==> src/rtl/sha256_pkg.sv <==
// Shared widths, FSM state type, sigma selector and rotation constants for the
// SHA-256 message schedule generator.
package sha256_pkg;

    localparam int WORD_W    = 32;
    localparam int BLOCK_W   = 512;
    localparam int BUF_DEPTH = 16;

    localparam int S0_ROT_A = 7;
    localparam int S0_ROT_B = 18;
    localparam int S0_SHR   = 3;
    localparam int S1_ROT_A = 17;
    localparam int S1_ROT_B = 19;
    localparam int S1_SHR   = 10;

    typedef enum logic {
        IDLE = 1'b0,
        RUN  = 1'b1
    } state_e;

    typedef enum logic {
        SIGMA0 = 1'b0,
        SIGMA1 = 1'b1
    } sigma_sel_e;

    function automatic logic [WORD_W-1:0] rotr(input logic [WORD_W-1:0] x, input int n);
        return (x >> n) | (x << (WORD_W - n));
    endfunction

endpackage

==> src/rtl/sha256_sigma.sv <==
// Small-sigma function of the SHA-256 schedule; sel picks sigma0 (low) or
// sigma1 (high).
module sha256_sigma
    import sha256_pkg::*;
(
    input  logic              sel,
    input  logic [WORD_W-1:0] x,
    output logic [WORD_W-1:0] y
);

    always_comb begin
        if (sel == SIGMA1) begin
            y = rotr(x, S1_ROT_A) ^ rotr(x, S1_ROT_B) ^ (x >> S1_SHR);
        end else begin
            y = rotr(x, S0_ROT_A) ^ rotr(x, S0_ROT_B) ^ (x >> S0_SHR);
        end
    end

endmodule

==> src/rtl/sha256_msg_sched.sv <==
// SHA-256 message schedule generator: streams W[0..ROUNDS-1] over a valid/ready
// port. Optional stall counter enabled by SHA256_SCHED_STALL_CNT_EN.
module sha256_msg_sched
    import sha256_pkg::*;
#(
    parameter int ROUNDS = 64
) (
    input  logic               i_clk,
    input  logic               i_reset,
    input  logic               i_start,
    input  logic [BLOCK_W-1:0] i_block,
    output logic               o_busy,
    output logic               o_w_valid,
    input  logic               i_w_ready,
    output logic [WORD_W-1:0]  o_w,
    output logic [5:0]         o_t,
    output logic               o_done
`ifdef SHA256_SCHED_STALL_CNT_EN
    ,
    output logic [15:0]        o_stall_cnt
`endif
);

    localparam logic [5:0] LAST_T = 6'(ROUNDS - 1);

    state_e            state_q;
    state_e            state_d;
    logic [5:0]        t_q;
    logic              done_q;
    logic [WORD_W-1:0] wbuf [BUF_DEPTH];

    logic              valid;
    logic              load;
    logic              hs;
    logic              last;
    logic              expand;
    logic [3:0]        idx_t;
    logic [3:0]        idx_m2;
    logic [3:0]        idx_m7;
    logic [3:0]        idx_m15;
    logic [WORD_W-1:0] s0;
    logic [WORD_W-1:0] s1;
    logic [WORD_W-1:0] w_new;
    logic [WORD_W-1:0] w_cur;

    assign valid  = (state_q == RUN);
    assign load   = (state_q == IDLE) && i_start;
    assign hs     = valid && i_w_ready;
    assign last   = (t_q == LAST_T);
    assign expand = (t_q[5:4] != 2'b00);

    // Circular-buffer taps: 4-bit subtraction wraps modulo the buffer depth.
    assign idx_t   = t_q[3:0];
    assign idx_m2  = idx_t - 4'd2;
    assign idx_m7  = idx_t - 4'd7;
    assign idx_m15 = idx_t - 4'd15;

    sha256_sigma u_sigma0 (
        .sel (SIGMA0),
        .x   (wbuf[idx_m15]),
        .y   (s0)
    );

    sha256_sigma u_sigma1 (
        .sel (SIGMA1),
        .x   (wbuf[idx_m2]),
        .y   (s1)
    );

    assign w_new = s1 + wbuf[idx_m7] + s0 + wbuf[idx_t];
    assign w_cur = expand ? w_new : wbuf[idx_t];

    assign o_busy    = valid;
    assign o_w_valid = valid;
    assign o_w       = valid ? w_cur : '0;
    assign o_t       = t_q;
    assign o_done    = done_q;

    always_ff @(posedge i_clk) begin
        if (i_reset) begin
            state_q <= IDLE;
        end else begin
            state_q <= state_d;
        end
    end

    // NOTE: every variable driven here gets a default first, so no path can infer a latch.
    always_comb begin
        state_d = state_q;
        case (state_q)
            IDLE:    if (i_start) state_d = RUN;
            RUN:     if (hs && last) state_d = IDLE;
            default: state_d = IDLE;
        endcase
    end

    // NOTE: non-blocking assignments so all registers update from pre-edge values.
    always_ff @(posedge i_clk) begin
        if (i_reset) begin
            t_q    <= '0;
            done_q <= 1'b0;
        end else begin
            done_q <= 1'b0;
            if (load) begin
                t_q <= '0;
            end else if (hs) begin
                done_q <= last;
                t_q    <= last ? 6'd0 : t_q + 6'd1;
            end
        end
    end

    // NOTE: the word buffer has no reset; it is always fully reloaded before use.
    always_ff @(posedge i_clk) begin
        if (load) begin
            for (int i = 0; i < BUF_DEPTH; i++) begin
                wbuf[i] <= i_block[BLOCK_W-1-i*WORD_W -: WORD_W];
            end
        end else if (hs && expand) begin
            wbuf[idx_t] <= w_new;
        end
    end

`ifdef SHA256_SCHED_STALL_CNT_EN
    logic [15:0] stall_cnt_q;

    always_ff @(posedge i_clk) begin
        if (i_reset || load) begin
            stall_cnt_q <= '0;
        end else if (valid && !i_w_ready && (stall_cnt_q != 16'hFFFF)) begin
            stall_cnt_q <= stall_cnt_q + 16'd1;
        end
    end

    assign o_stall_cnt = stall_cnt_q;
`endif

endmodule
==> config.mk <==
export PLATFORM = ihp-sg13g2
export DESIGN_NAME = sha256_msg_sched
export DESIGN_NICKNAME = d
export VERILOG_FILES = /design/src/rtl/sha256_pkg.sv /design/src/rtl/sha256_sigma.sv /design/src/rtl/sha256_msg_sched.sv
export SDC_FILE = /design/constraint.sdc
export NUM_CORES = 2
export LEC_CHECK = 0
export BUFFER_PORTS_ARGS = -buffer_cell sg13g2_buf_4
export CORE_UTILIZATION = 35
export DETAILED_ROUTE_END_ITERATION = 8
export PLACE_DENSITY = 0.51
export SLEW_MARGIN = 10
export SYNTH_ARGS = -nofsm -noshare
export SYNTH_HDL_FRONTEND = slang
export SYNTH_SLANG_ARGS = --single-unit
==> constraint.sdc <==
create_clock -name i_clk -period 6.4 [get_ports i_clk]
set_clock_uncertainty 0.1 [all_clocks]
set_input_delay 1.28 -clock i_clk [delete_from_list [all_inputs] [get_ports i_clk]]
set_output_delay 1.28 -clock i_clk [all_outputs]
set_load 0.005 [all_outputs]
* After elaboration in Yosys (flattened, before gate mapping)
Memories as Yosys holds them, arrays and structs flattened. A register that Yosys moved wholly into a read port is not among the register bits. Index checks and enable logic that the tools add are counted.
Cells by class: add/subtract/negate cells 7, equal/unequal tests 1, muxes and demuxes 16, bitwise logic cells 10, reduce and logical (&&, ||, !) cells 8
Operator list (count):
- 32-bit adder | 3
- 32-bit 2-to-1 mux | 3
- 32-bit XOR | 2
- 13-bit by 32-bit bitwise OR with 32-bit output | 1
- 14-bit by 32-bit bitwise OR with 32-bit output | 1
- 15-bit by 32-bit bitwise OR with 32-bit output | 1
- 25-bit by 32-bit bitwise OR with 32-bit output | 1
- 32-bit OR reduction | 1
- 32-bit by 22-bit XOR with 32-bit output | 1
- 32-bit by 29-bit XOR with 32-bit output | 1
- 4-bit 2-to-1 mux | 3
- 1-bit 2-to-1 mux | 8
- 6-bit by 1-bit adder with 6-bit output, second input constant | 1
- 6-bit == test, second input constant | 1
- 6-bit 2-to-1 mux | 1
- 1-bit logical AND | 4
- 4-bit by 2-bit subtractor with 4-bit output, second input constant | 1
- 4-bit by 3-bit subtractor with 4-bit output, second input constant | 1
- 4-bit subtractor, second input constant | 1
- 3-bit OR reduction | 1
- 1-bit inverter | 2
- 1-bit one-hot mux with 2 select lines | 1
- 2-bit nonzero test | 1
- 2-bit OR reduction | 1
Word-level totals: flip-flop bits (word level) 8, memory bits (writable) 512, bits of input ports 516, memories kept 1
Memories:
- wbuf | depth 16, width 32, rd ports 4, clocked after Yosys merged registers in 1, write ports 16, RTL line sha256_msg_sched.sv:30 | logic [WORD_W-1:0] wbuf [BUF_DEPTH];

* Depth between registers and ports, before layout
An unclocked memory read counts as a cell.
depth in word-level cells 10, mapped depth 33, depth with buffers taken out 20

* By module
A second synthesis with hierarchy kept.
Unflattened totals: cell total of the unflattened synthesis 4987, area total of the unflattened synthesis 82829.8 um^2
By module, submodules not included:
- sha256_msg_sched | instances 1, cells an instance 4619, area each 77216.0 um^2
- sha256_sigma (u_sigma0) | instances 1, cells an instance 184, area each 2835.9 um^2
- sha256_sigma (u_sigma1) | instances 1, cells an instance 184, area each 2777.8 um^2

* Worst setup path before layout
Ideal clock, no wire load.
path kind reg-to-output, start point reg t_q[0], in the netlist o_t[0], end point out o_w[31], arrival 3.558 ns, path slack 1.462 ns, stages on the path, launching flop included 28, cell sequence dfrbpq_1 buf_16 and2_1 buf_2 xnor2_1 buf_8 mux2_2 mux2_2 xnor2_1 buf_8 xor2_1 a21o_1 and2_1 xor2_1 mux2_1 a221oi_1 nor4_1 a221oi_1 buf_4 and3_2 o21ai_1 buf_8 a221oi_1 nor4_2 xnor2_1 buf_8 o21ai_1 and2_1
Between the ends: longest elaborated chain between the ends 10
Ends and longest elaborated chain:
- from (decl) | RTL line sha256_msg_sched.sv:28 | logic [5:0] t_q;
- from (signal assigned) | RTL line sha256_msg_sched.sv:108 | t_q <= last ? 6'd0 : t_q + 6'd1;
- 4-bit by 2-bit subtractor with 4-bit output | RTL line sha256_msg_sched.sv:54 | assign idx_m2 = idx_t - 4'd2;
- memory 16 x 32 bit *
- 15-bit by 32-bit bitwise OR with 32-bit output or 13-bit by 32-bit bitwise OR with 32-bit output (tied branches) | RTL line sha256_pkg.sv:27 | return (x >> n) | (x << (WORD_W - n));
- 32-bit XOR | RTL line sha256_sigma.sv:13 | y = rotr(x, S1_ROT_A) ^ rotr(x, S1_ROT_B) ^ (x >> S1_SHR);
- 32-bit by 22-bit XOR with 32-bit output | RTL line sha256_sigma.sv:13
- 32-bit adder | RTL line sha256_msg_sched.sv:70 | assign w_new = s1 + wbuf[idx_m7] + s0 + wbuf[idx_t];
- 32-bit adder * (2 in a row) | RTL line sha256_msg_sched.sv:70
- 32-bit 2-to-1 mux * | RTL line sha256_msg_sched.sv:71 | assign w_cur = expand ? w_new : wbuf[idx_t];
- 32-bit 2-to-1 mux * | RTL line sha256_msg_sched.sv:75 | assign o_w = valid ? w_cur : '0;
- to (decl) | RTL line sha256_msg_sched.sv:15 | output logic [WORD_W-1:0] o_w,
Mark *: on every way between the ends. The rest lies on a longest branch, timed or not.

* Final worst setup path
start point reg t_q[3], in the netlist o_t[3], end point out o_w[31]
Same word-level chain as after synthesis.

==> results.cfg <==
[layout]
syn_to_final_growth_pct = 19.3
layout.cells.non_filler = 6207
fin_util = 0.419
fillers = 14701
layout-drive-gt1-share = 0.151
layout.nets = 6708
antennaDiodeCount = 0

[sta]
hold_viol_final = 0
finalCritPeriodShare = 0.973
drv_fanout = 1
report.final.slew_viol_count = 0
finalSetupViolations = 0
hold-worst-slack_ns = 0.264
worstMarginPinSlew_ns = 0.908
worst_slack_ns = 0.173
relSlewSlack = 0.638
finalCriticalPeriod_ns = 6.23
max_freq_ghz = 0.161

[yosys]
synth_area_um2 = 83800
synth.avg_cell_area_um2 = 17.4
synth_top_cell_by_area = dfrbpq_1
synth_cells = 4807
synthTopCellsByCount = 537 x mux2_1, 524 x dfrbpq_1, 513 x a21oi_1, 432 x nor2_1, 375 x mux4_1
ys_ff_latch = 524
synth.distinct_cells = 43
synth_area_leaders = dfrbpq_1 31%, mux4_1 17%, mux2_1 12%, a21oi_1 5.6%, xnor2_1 4.1%
yosys_warnings = 1
post-synth-top-count-cell = mux2_1
seq_area_frac_synth = 0.306
synth_top_cell_area_share = 0.306
synth_flop_cell = dfrbpq_1

[global_route]
grt_max_degree = 17
antenna_found_initial = 0
grt_pass1_wl_um = 408000
grt_pass1_vias = 42728
grt_overflow_total = 0
track_usage = 0.139

[worst_setup_path]
cpMaxStageDelayCell = o21ai_1
path_common_cell = o21ai_1
critPathKind = reg2out
cp-start-kind = flop
crit_arrival_ns = 4.85
required_ns = 5.02
path_max_fanout = 7
slowest_delay_ns = 0.38
reg2regPathDepth = 26
path_cells = buf_1 > and2_1 > buf_1 > a22oi_1 > o21ai_1 > or2_1 > nand4_1 > and4_1 > nor4_2 > xor2_1 > mux2_1 > a221oi_1 > nor4_1 > a221oi_1 > buf_2 > and3_2 > o21ai_1 > buf_2 > a22oi_1 > nor4_2 > xnor2_1 > o21ai_1 > and2_1 > buf_4
r2r_setup_slack_ns = 0.94
end_kind = output port

[floorplan]
tap-cell-count = 0
die_w_um = 524
initial_utilization = 0.351
core_um2 = 239000
dieArea_um2 = 275000
die_y_um = 524
io_pins = 557
rows = 129

[detailed_routing]
wl_um = 306000
ant_nets = 0
drcViolationCount = 0
via_per_inst = 6.84
drt_iter0_markers = 3246
dr.pass1.iters = 5
wire_per_inst_um = 49.3
vias = 42434

[power]
ir_worst_vdd_v = 0.0108
finalPower_mw = 21.6
p_leak_nw = 9250
p_per_area_nw_per_um2 = 216

[cts]
cts_tree = done
insertion_delay_ns = 0.39
cts_buffers = 83
clockBufferDepth = 3
cts_root_buf = buf_16
clock-sinks = 524
htree_levels = 4
path_clk_slew_ns = 0.03

[outcome]
violations = fanout limit
status = complete, but fails checks

[worst_hold_path]
hold_depth = 2
hold_class = reg2reg

[place]
gp_congestion = 0.598
post-place-ws_ns = 0.208
dp_hpwl_um = 262000
port_buffers = 556
dp.cells = 5985

[job]
cap_violations = 0
-- repair_timing --
action / in CTS / in global routing
setup endpoints to repair: 11 / 20
gates resized for setup: 16 / 116
pin swaps: 16 / 61
hold buffers: 0 / 0
setup buffers: 21 / 101
-- final timing paths --
kind | start | to
worst max-delay path | o_t[3] | o_w[31]
worst min-delay path | wbuf[12][13] | wbuf[12][13]
worst max register to register | o_t[3] | wbuf[14][27]
worst min register to register | wbuf[12][13] | wbuf[12][13]
-- layout by cell type (no fill, tap or decap), types with 7 or more instances in the layout --
cell and instances:
a22oi_1 56, a21oi_2 43, xnor2_1 239, xor2_1 70, a21oi_1 501, mux2_1 521
dfrbpq_1 523, buf_2 126, nor2b_1 158, buf_16 97, nor2_1 430, nand3b_1 45
nand2b_1 39, o21ai_1 312, nand3_1 42, nor4_2 8, buf_1 623, buf_8 18
tiehi 524, inv_1 76, nand2_1 289, nand4_1 12, and2_1 114, or2_1 31
buf_4 589, mux4_1 375, a221oi_1 157, nor3_1 38, or3_1 19, a21o_1 42
and3_1 18, mux2_2 23, or4_1 7
-- registers in the layout (all words and copies together), names as in the netlist, named ones only --
register and count:
o_busy 1, o_done 1, o_t 6, wbuf 512
-- routing by layer --
| metal | wire length, um | vias to the layer above | GRT usage |
|---|---|---|---|
| Metal1 | - | 20495 | - |
| Metal2 | 125000 | 20340 | 0.268 |
| Metal3 | 165000 | 1524 | 0.274 |
| Metal4 | 14400 | 75 | 0.00852 |
| Metal5 | 1810 | - | 0.00262 |
-- metrics by stage --
stage,instance area [um2],setup TNS (ns)
floorplan,87600,0
global placement,94000,0
detailed placement,94000,0
CTS,98700,0
global route,100000,-0.325
finish,100000,0
-- power by group --
| group | internal [mW] | switching, mW |
|---|---|---|
| clock network | 2.20 | 1.16 |
| registers | 4.93 | 0.529 |
| logic | 3.65 | 9.11 |
| total | 10.8 | 10.8 |
-- critical path: cells and delay by family, from the launching register on --
family,cells,cell delay [ns]
and+or+nand+nor,9,1.56
muxes,1,0.23
buffers and inverters,5,0.72
DFF,1,0.24
AOI/OAI and AO/OA,7,1.36
xor gates and xnor gates,2,0.38
-- kinds of logic after synthesis --
| logic type | Yosys count | share of synthesized area |
|---|---|---|
| buffers and inverters | 656 | 0.0868 |
| xor gates and xnor gates | 309 | 0.0535 |
| DFF | 524 | 0.306 |
| muxes | 919 | 0.288 |
| AOI/OAI and AO/OA | 1111 | 0.135 |
| and+or+nand+nor | 1287 | 0.130 |
| other | 1 | 0.0000866 |
-- area by class of cell --
class	count	area, um2	area share
clock inverters	3	18.1	0.000181
tie cells	524	3800	0.0380
multi-input cells	3626	51100	0.511
inverters	77	425	0.00424
clock buffers	97	4400	0.0440
repair buffers	1356	14600	0.146
flip-flops and latches	524	25700	0.257
(Power assumes the default switching activity.)
